--- src/rtl/report_arb.sv ---
// report_arb: three-source round-robin packet arbiter merging report streams
// toward the FPGA OS. A grant is held for one whole packet (head..tail) and the
// merged stream is registered with one cycle of latency.
// Optional watchdog: define REPORT_ARB_TIMEOUT_EN to terminate packets whose
// grant lasts TIMEOUT_CYCLES cycles and count them in out_rpt_timeout_cnt.
module report_arb #(
    parameter     PLATFORM       = "xilinx",
    parameter int TIMEOUT_CYCLES = 1024
) (
    input  logic         clk,
    input  logic         rst,
    input  logic [2:0]   in_rpt_req,
    output logic [2:0]   out_rpt_gnt,
    input  logic [133:0] in_rpt_data_0,
    input  logic [133:0] in_rpt_data_1,
    input  logic [133:0] in_rpt_data_2,
    input  logic         in_rpt_data_wr_0,
    input  logic         in_rpt_data_wr_1,
    input  logic         in_rpt_data_wr_2,
    input  logic         in_rpt_data_valid_0,
    input  logic         in_rpt_data_valid_1,
    input  logic         in_rpt_data_valid_2,
    input  logic         in_rpt_data_valid_wr_0,
    input  logic         in_rpt_data_valid_wr_1,
    input  logic         in_rpt_data_valid_wr_2,
    output logic [133:0] out_arm_data,
    output logic         out_arm_data_wr,
    output logic         out_arm_data_valid,
    output logic         out_arm_data_valid_wr,
    output logic [15:0]  out_rpt_timeout_cnt
);

    typedef enum logic [1:0] {IDLE, GRANT, XFER} state_t;

    state_t       state, state_nxt;
    logic [1:0]   rr_ptr, rr_ptr_nxt;
    logic [1:0]   gnt_idx, gnt_idx_nxt, pick_idx;
    logic [2:0]   gnt_nxt;
    logic [133:0] sel_data, data_nxt;
    logic         sel_wr, sel_vld, sel_vld_wr;
    logic         wr_nxt, vld_nxt, vld_wr_nxt;

    // PLATFORM only tags the vendor; it has no functional effect.
    logic unused_platform;
    assign unused_platform = (PLATFORM == "");

    function automatic logic [1:0] next_idx(input logic [1:0] i);
        return (i == 2'd2) ? 2'd0 : i + 2'd1;
    endfunction

    // Steer the currently granted source onto the internal select bus.
    always_comb begin
        sel_data   = '0;
        sel_wr     = 1'b0;
        sel_vld    = 1'b0;
        sel_vld_wr = 1'b0;
        case (gnt_idx)
            2'd0: begin
                sel_data = in_rpt_data_0; sel_wr = in_rpt_data_wr_0;
                sel_vld = in_rpt_data_valid_0; sel_vld_wr = in_rpt_data_valid_wr_0;
            end
            2'd1: begin
                sel_data = in_rpt_data_1; sel_wr = in_rpt_data_wr_1;
                sel_vld = in_rpt_data_valid_1; sel_vld_wr = in_rpt_data_valid_wr_1;
            end
            2'd2: begin
                sel_data = in_rpt_data_2; sel_wr = in_rpt_data_wr_2;
                sel_vld = in_rpt_data_valid_2; sel_vld_wr = in_rpt_data_valid_wr_2;
            end
            default: ;
        endcase
    end

    // First requester at or after rr_ptr in circular order 0,1,2.
    always_comb begin
        logic [1:0] cand;
        logic       found;
        cand     = rr_ptr;
        found    = 1'b0;
        pick_idx = 2'd0;
        for (int k = 0; k < 3; k++) begin
            if (!found && in_rpt_req[cand]) begin
                pick_idx = cand;
                found    = 1'b1;
            end
            cand = next_idx(cand);
        end
    end

`ifdef REPORT_ARB_TIMEOUT_EN
    logic [31:0] wd_cnt;
    logic [15:0] to_cnt;
    logic        wd_hit;

    // Fires on the TIMEOUT_CYCLES-th cycle spent holding a grant.
    assign wd_hit = (state != IDLE) && (wd_cnt == 32'(TIMEOUT_CYCLES - 1));

    // Watchdog: cleared while idle (hence on every new grant), counts while granted.
    always_ff @(posedge clk or posedge rst) begin
        if (rst)                 wd_cnt <= '0;
        else if (state == IDLE)  wd_cnt <= '0;
        else                     wd_cnt <= wd_cnt + 32'd1;
    end

    // Saturating count of watchdog-terminated packets.
    always_ff @(posedge clk or posedge rst) begin
        if (rst)                               to_cnt <= '0;
        else if (wd_hit && to_cnt != 16'hFFFF) to_cnt <= to_cnt + 16'd1;
    end

    assign out_rpt_timeout_cnt = to_cnt;
`else
    logic unused_timeout;
    assign unused_timeout      = (TIMEOUT_CYCLES == 0);
    assign out_rpt_timeout_cnt = '0;
`endif

    // Next-state and next-output decode; all outputs idle to zero by default.
    always_comb begin
        state_nxt   = state;
        gnt_nxt     = out_rpt_gnt;
        gnt_idx_nxt = gnt_idx;
        rr_ptr_nxt  = rr_ptr;
        data_nxt    = '0;
        wr_nxt      = 1'b0;
        vld_nxt     = 1'b0;
        vld_wr_nxt  = 1'b0;
        case (state)
            IDLE: if (|in_rpt_req) begin
                gnt_idx_nxt = pick_idx;
                gnt_nxt     = 3'b001 << pick_idx;
                state_nxt   = GRANT;
            end
            // Wait for a proper head; anything else from the granted source is dropped.
            GRANT: if (sel_wr && sel_data[133:132] == 2'b01) begin
                data_nxt  = sel_data;
                wr_nxt    = 1'b1;
                state_nxt = XFER;
            end
            XFER: begin
                if (sel_wr) begin
                    data_nxt = sel_data;
                    wr_nxt   = 1'b1;
                end
                if (sel_vld_wr) begin
                    vld_nxt    = sel_vld;
                    vld_wr_nxt = 1'b1;
                    gnt_nxt    = '0;
                    rr_ptr_nxt = next_idx(gnt_idx);
                    state_nxt  = IDLE;
                end
            end
            default: state_nxt = IDLE;
        endcase
`ifdef REPORT_ARB_TIMEOUT_EN
        // Watchdog overrides whatever the source is doing this cycle.
        if (wd_hit) begin
            data_nxt   = '0;
            wr_nxt     = 1'b0;
            vld_nxt    = 1'b0;
            vld_wr_nxt = 1'b0;
            if (state == XFER) begin
                data_nxt   = {2'b10, 4'd0, 128'd0};
                wr_nxt     = 1'b1;
                vld_wr_nxt = 1'b1;
            end
            gnt_nxt    = '0;
            rr_ptr_nxt = next_idx(gnt_idx);
            state_nxt  = IDLE;
        end
`endif
    end

    // State, arbitration pointer and registered outputs.
    always_ff @(posedge clk or posedge rst) begin
        if (rst) begin
            state                 <= IDLE;
            rr_ptr                <= 2'd0;
            gnt_idx               <= 2'd0;
            out_rpt_gnt           <= '0;
            out_arm_data          <= '0;
            out_arm_data_wr       <= 1'b0;
            out_arm_data_valid    <= 1'b0;
            out_arm_data_valid_wr <= 1'b0;
        end else begin
            state                 <= state_nxt;
            rr_ptr                <= rr_ptr_nxt;
            gnt_idx               <= gnt_idx_nxt;
            out_rpt_gnt           <= gnt_nxt;
            out_arm_data          <= data_nxt;
            out_arm_data_wr       <= wr_nxt;
            out_arm_data_valid    <= vld_nxt;
            out_arm_data_valid_wr <= vld_wr_nxt;
        end
    end

endmodule

--- config.mk ---
export PLATFORM = asap7
export DESIGN_NAME = report_arb
export DESIGN_NICKNAME = d
export VERILOG_FILES = /design/src/rtl/report_arb.sv
export SDC_FILE = /design/constraint.sdc
export NUM_CORES = 1
export LEC_CHECK = 0
export ABC_AREA = 1
export CAP_MARGIN = 25
export CORE_ASPECT_RATIO = 0.5
export CORE_UTILIZATION = 30
export CORNER = TC
export CTS_BUF_LIST = BUFx8_ASAP7_75t_R
export DETAILED_ROUTE_END_ITERATION = 10
export DONT_BUFFER_PORTS = 1
export GPL_TIMING_DRIVEN = 0
export PLACE_DENSITY_LB_ADDON = 0.12
export SLEW_MARGIN = 0
export SYNTH_ARGS = -nofsm -noshare
export SYNTH_HDL_FRONTEND = slang
export SYNTH_SLANG_ARGS = --single-unit
--- constraint.sdc ---
# times in ps, capacitances in fF
create_clock -name clk -period 510 [get_ports clk]
set_input_delay 51 -clock clk [delete_from_list [all_inputs] [get_ports clk]]
set_output_delay 51 -clock clk [all_outputs]
set_load 3 [all_outputs]
* Word-level counts from Yosys, hierarchy flattened
Index checks and enable logic that the tools add are counted.
Cells by class: $lt $le $gt $ge 3, reduce and logical (&&, ||, !) cells 13, shift-type cells 1, eq/ne operators 10, $add $sub $neg 3, mux-type cells 35
Operators with widths (count):
- 134-bit case mux with 3 select lines | 1
- 134-bit two-way mux | 2
- 134-bit case mux with 2 select lines | 1
- 2-bit two-way mux | 9
- 1-bit two-way mux | 11
- 2-bit by 3-bit less-than comparator with 1-bit output (second input constant) | 3
- 1-bit case mux with 3 select lines | 3
- 2-bit == test (second input constant) | 4
- 2-bit by 1-bit adder with 2-bit output (second input constant) | 3
- 1-bit binary-select mux with 2-bit select | 3
- 2-bit by 1-bit == test with 1-bit output (second input constant) | 3
- 3-bit two-way mux | 2
- 2-bit != test (second input constant) | 3
- 2-bit case mux with 3 select lines | 1
- 3-bit case mux with 2 select lines | 1
- 3-bit AND reduction | 2
- 2-bit logical NOT | 2
- 2-bit AND reduction | 2
- 1-bit logical AND | 3
- 3-bit OR reduction | 1
- 1-bit by 2-bit left shift with 3-bit output (first input constant) | 1
- 1-bit logical NOT | 2
- 1-bit case mux with 2 select lines | 1
- 2-bit nonzero test | 1
Word-level totals: bits of input ports 416, output and inout bits 156, register bits after elaboration 146

* Logic depth before layout (Yosys ltp)
depth after elaboration 12, gate-level depth with buffers 11, depth with buffers taken out 8

* Worst setup path after synthesis
No wires, ideal clock.
path kind reg2reg, from reg gnt_idx[0], to reg out_arm_data[100], path buffers 3, arrival time 294.7 ps, stages on the path, launching flop included 11, setup slack 207.4 ps, cell sequence DFFASRHQNx1 -> INVx2 -> NOR2x1 -> BUFx3 -> NAND2x1 -> AND3x1 -> NOR2x2 -> NAND3x2 -> BUFx6f -> BUFx12f -> AOI21x1
On the way: word-level cells in the longest chain between the ends 6
RTL lines:
- start: declaration | line 37 | logic [1:0] gnt_idx, gnt_idx_nxt, pick_idx;
- start signal: assignment | line 188 | gnt_idx <= gnt_idx_nxt;
- 2-bit == test (tied with other cells) | line 57 | case (gnt_idx)
- 134-bit case mux with 3 select lines | line 57
- 2-bit by 1-bit == test with 1-bit output | line 135 | GRANT: if (sel_wr && sel_data[133:132] == 2'b01) begin
- 1-bit logical AND | line 135
- 134-bit two-way mux | line 135
- 134-bit case mux with 2 select lines * | line 128 | case (state)
- net data_nxt[100] | line 39 | logic [133:0] sel_data, data_nxt;
- end signal: assignment | line 190 | out_arm_data <= data_nxt;
- end: declaration | line 26 | output logic [133:0] out_arm_data,
Mark *: on every way through the listed nets, which the timed path passes. The rest lies on a longest branch. A chain may end at the register's enable or synchronous reset.

* Worst setup path in the final report
from reg gnt_idx[0], to reg out_arm_data[118]
Same word-level chain as after synthesis.

==> results.py <==
metrics = {
    "floorplanning": {
        "io_pins": 572,
        "num_rows": 53,
        "start_util_pct": 30.6,
        "dieArea_um2": 518,
        "core_um2": 417,
        "die_h_um": 16.6,
        "fp.dieW_um": 31.2,
    },
    "synthesis": {
        "ys_seq_area_share_pct": 43.3,
        "ys_ff_latch": 146,
        "post-synth-top-area-fraction_pct": 43.3,
        "synth.distinct_cells": 26,
        "syn_inst": 881,
        "yosys_warnings": 1,
        "yosys-top-cells-area": "DFFASRHQNx1 43%, AOI21x1 24%, AO22x1 14%, INVx1 5.4%, BUFx2 4.3%",
        "synth_top_cell_by_area": "DFFASRHQNx1",
        "syn_area_um2": 128,
        "avgSynthCellArea_um2": 0.145,
    },
    "critical_path": {
        "path_cells": "INVx2 -> NOR2x1 -> BUFx3 -> AOI221x1 -> NAND3x2 -> BUFx6f -> BUFx12f -> AOI21x1",
        "cp_slowest_cell": "DFFASRHQNx1",
        "end_kind": "register",
        "reg2reg_from": "gnt_idx[0]",
        "ff2ff_setup_slack_ps": 150,
        "critPathBufInv": 4,
        "cp.arrival_ps": 416,
        "ff2ff_path_depth": 8,
        "reg2reg_to": "out_arm_data[118]",
        "worstPathRequired_ps": 566,
        "cp_max_fo": 10,
        "critPathKind": "reg2reg",
        "start_kind": "register",
        "crit_family": "buffers and inverters",
        "cpPeakStageDelay_ps": 80,
    },
    "cells_and_area": {
        "layout_common_cells": "267 x AOI21x1, 230 x BUFx2, 158 x INVx1",
        "drive_gt1_share_pct": 24.1,
        "fillCellCount": 2156,
        "fin_util_pct": 37.3,
        "diodes": 0,
        "layout_commonest_cell": "AOI21x1",
        "layout.nets": 1633,
        "area_growth_pct": 21.7,
    },
    "detailed_routing": {
        "top_layer_used": "M5",
        "m2Wirelength_um": 1290,
        "wl_per_cell_um": 3.11,
        "drt-total-wl_um": 4250,
        "m3_length_um": 2000,
        "drc": 0,
        "drtIter0Drc": 207,
        "vias": 9960,
        "m4_length_um": 411,
        "first_pass_iters": 4,
        "vias_per_cell": 7.31,
        "ant_nets": 0,
    },
    "sta": {
        "clock_skew_ps": 4.49,
        "hold_viol": 0,
        "worstMarginPinSlew_ps": 102,
        "relSlewSlack_pct": 68.0,
        "report.final.slew_viol_count": 0,
        "fmax_ghz": 2.78,
        "finalWorstSetupSlack_ps": 150,
        "finalSetupViolCount": 0,
        "fin_crit_ps": 360,
        "rsz0062_at_grt": "false",
        "fin_crit_sh_pct": 70.6,
    },
    "clock_network": {
        "cts_resized": 0,
        "cts-htree-levels": 4,
        "clock_path_buffers": 2,
        "cts_tree": "done",
        "clk_latency_ps": 64,
        "cts_buffers": 17,
        "path_clk_slew_ps": 21,
        "clock-sinks": 146,
        "root_buffer": "BUFx8",
    },
    "min_path": {
        "min_from": "in_rpt_data_0[82]",
        "holdPathStages": 3,
        "hold_class": "in2reg",
        "min_to": "out_arm_data[82]",
    },
    "power": {
        "power_density_nw_per_um2": 10000,
        "p_leak_nw": 99.3,
        "max-vdd-ir-drop_uv": 3120,
    },
    "run_status": {
        "status": "complete, no violations",
    },
    "global_routing": {
        "grt_pass1_vias": 10200,
        "grt_overflow": 0,
        "grt_max_degree": 50,
        "grt_usage_pct": 9.77,
        "grt_pass1_wl_um": 6080,
    },
    "placement": {
        "dpl.hpwl_um": 3470,
        "pre_cts_ws_ps": 160,
        "gp_congestion": 0.595,
        "io_buffer_count": 0,
    },
    "run": {
        "cap_violations": 0,
    },
}
cell families after synthesis:
logic type | synth area share [%]
and+or+nand+nor | 5.14
other | 0.0684
AOI/OAI and AO/OA | 39.5
DFF | 43.3
buffers and inverters | 12.0
worst register-to-register path, delay by kind of cell (launching register included):
family / cells / stage delay [ps]
buffers and inverters: 4 / 128
AO/OA/AOI/OAI: 2 / 64
flip-flops: 1 / 80
AND/OR/NAND/NOR: 2 / 80
state kept, by name, indices dropped and copies added, names as in the netlist:
signal / flops
gnt_idx: 2
out_arm_data_valid_wr: 1
state: 2
out_arm_data_valid: 1
rr_ptr: 2
out_arm_data: 134
out_rpt_gnt: 3
out_arm_data_wr: 1
per-stage QoR:
| step | cell area [µm²] | hold WS (ps) | setup TNS (ps) | cells | power (mW) |
|---|---|---|---|---|---|
| 6_report | 156 | 2.28 | 0 | 1363 | 1.55 |
| 5_1_grt | 156 | -0.0360 | 0 | 1363 | 1.62 |
| 4_1_cts | 154 | 0.111 | 0 | 1346 | 1.56 |
| 3_5_place_dp | 140 | 46.3 | 0 | 1177 | 1.26 |
| 3_3_place_gp | 139 | 57.8 | -8287 | 1174 | 1.25 |
| 2_1_floorplan | 135 | 57.2 | 0 | 1041 | 1.12 |
how the worst max path moves through the flow:
stage                from                 to  slack [ps]  cells after the start
2_1_floorplan         rst         gnt_idx[0]          64                      1
3_3_place_gp          rst   out_arm_data[35]         -68                      1
3_5_place_dp   gnt_idx[0]  out_arm_data[118]         160                     10
4_1_cts        gnt_idx[0]  out_arm_data[119]         154                     10
5_1_grt        gnt_idx[0]  out_arm_data[112]         136                     10
6_report       gnt_idx[0]  out_arm_data[118]         150                      8
synth_stat cells:
master       instances
AO21x1               2
BUFx3               12
OR3x1                2
OR5x1                1
NOR2x2               1
BUFx6f               3
BUFx12f              5
NOR3x1               1
NAND3x1             12
INVx2                2
AO22x1             133
OA21x2               3
TIEHIx1              1
AND2x2               3
OAI21x1              9
AOI21x1            267
NAND3x2              1
BUFx2               76
AND3x1               5
DFFASRHQNx1        146
NAND2x1             23
TIELOx1              1
OA211x2              1
NOR2x1              12
AOI221x1             1
INVx1              158
routing by layer:
metal | track usage (%) | up-vias
M3 | 19.5 | 813
M5 | 6.97 | 0
M2 | 17.2 | 5172
M1 | - | 3481
M7 | 0 | -
M6 | 0 | 0
M4 | 4.55 | 494
cell type report:
type                    count  area [µm²]  area share, %
inverters                 160        7.07           4.55
clock buffers              19        3.32           2.14
plain buffers              96        8.34           5.36
well taps                 133        3.88           2.49
clock inverters            13        1.05          0.675
multi-input cells         477        57.0           36.7
repair buffers            157        12.4           7.99
tie cells                 162        7.09           4.56
flip-flops and latches    146        55.3           35.6
report_power, final:
group | switching (mW) | leakage [nW] | internal, mW | total, mW
Combinational | 0.614 | 72.5 | 0.316 | 0.931
Sequential | 0.0239 | 21.0 | 0.324 | 0.348
Clock | 0.139 | 5.71 | 0.137 | 0.276
timing repair:
action	4_1_cts	5_1_grt
hold buffers	137	17
setup buffers	0	0
endpoints found under the hold margin	154	12
Note: power is estimated with default switching activity, not from simulation.
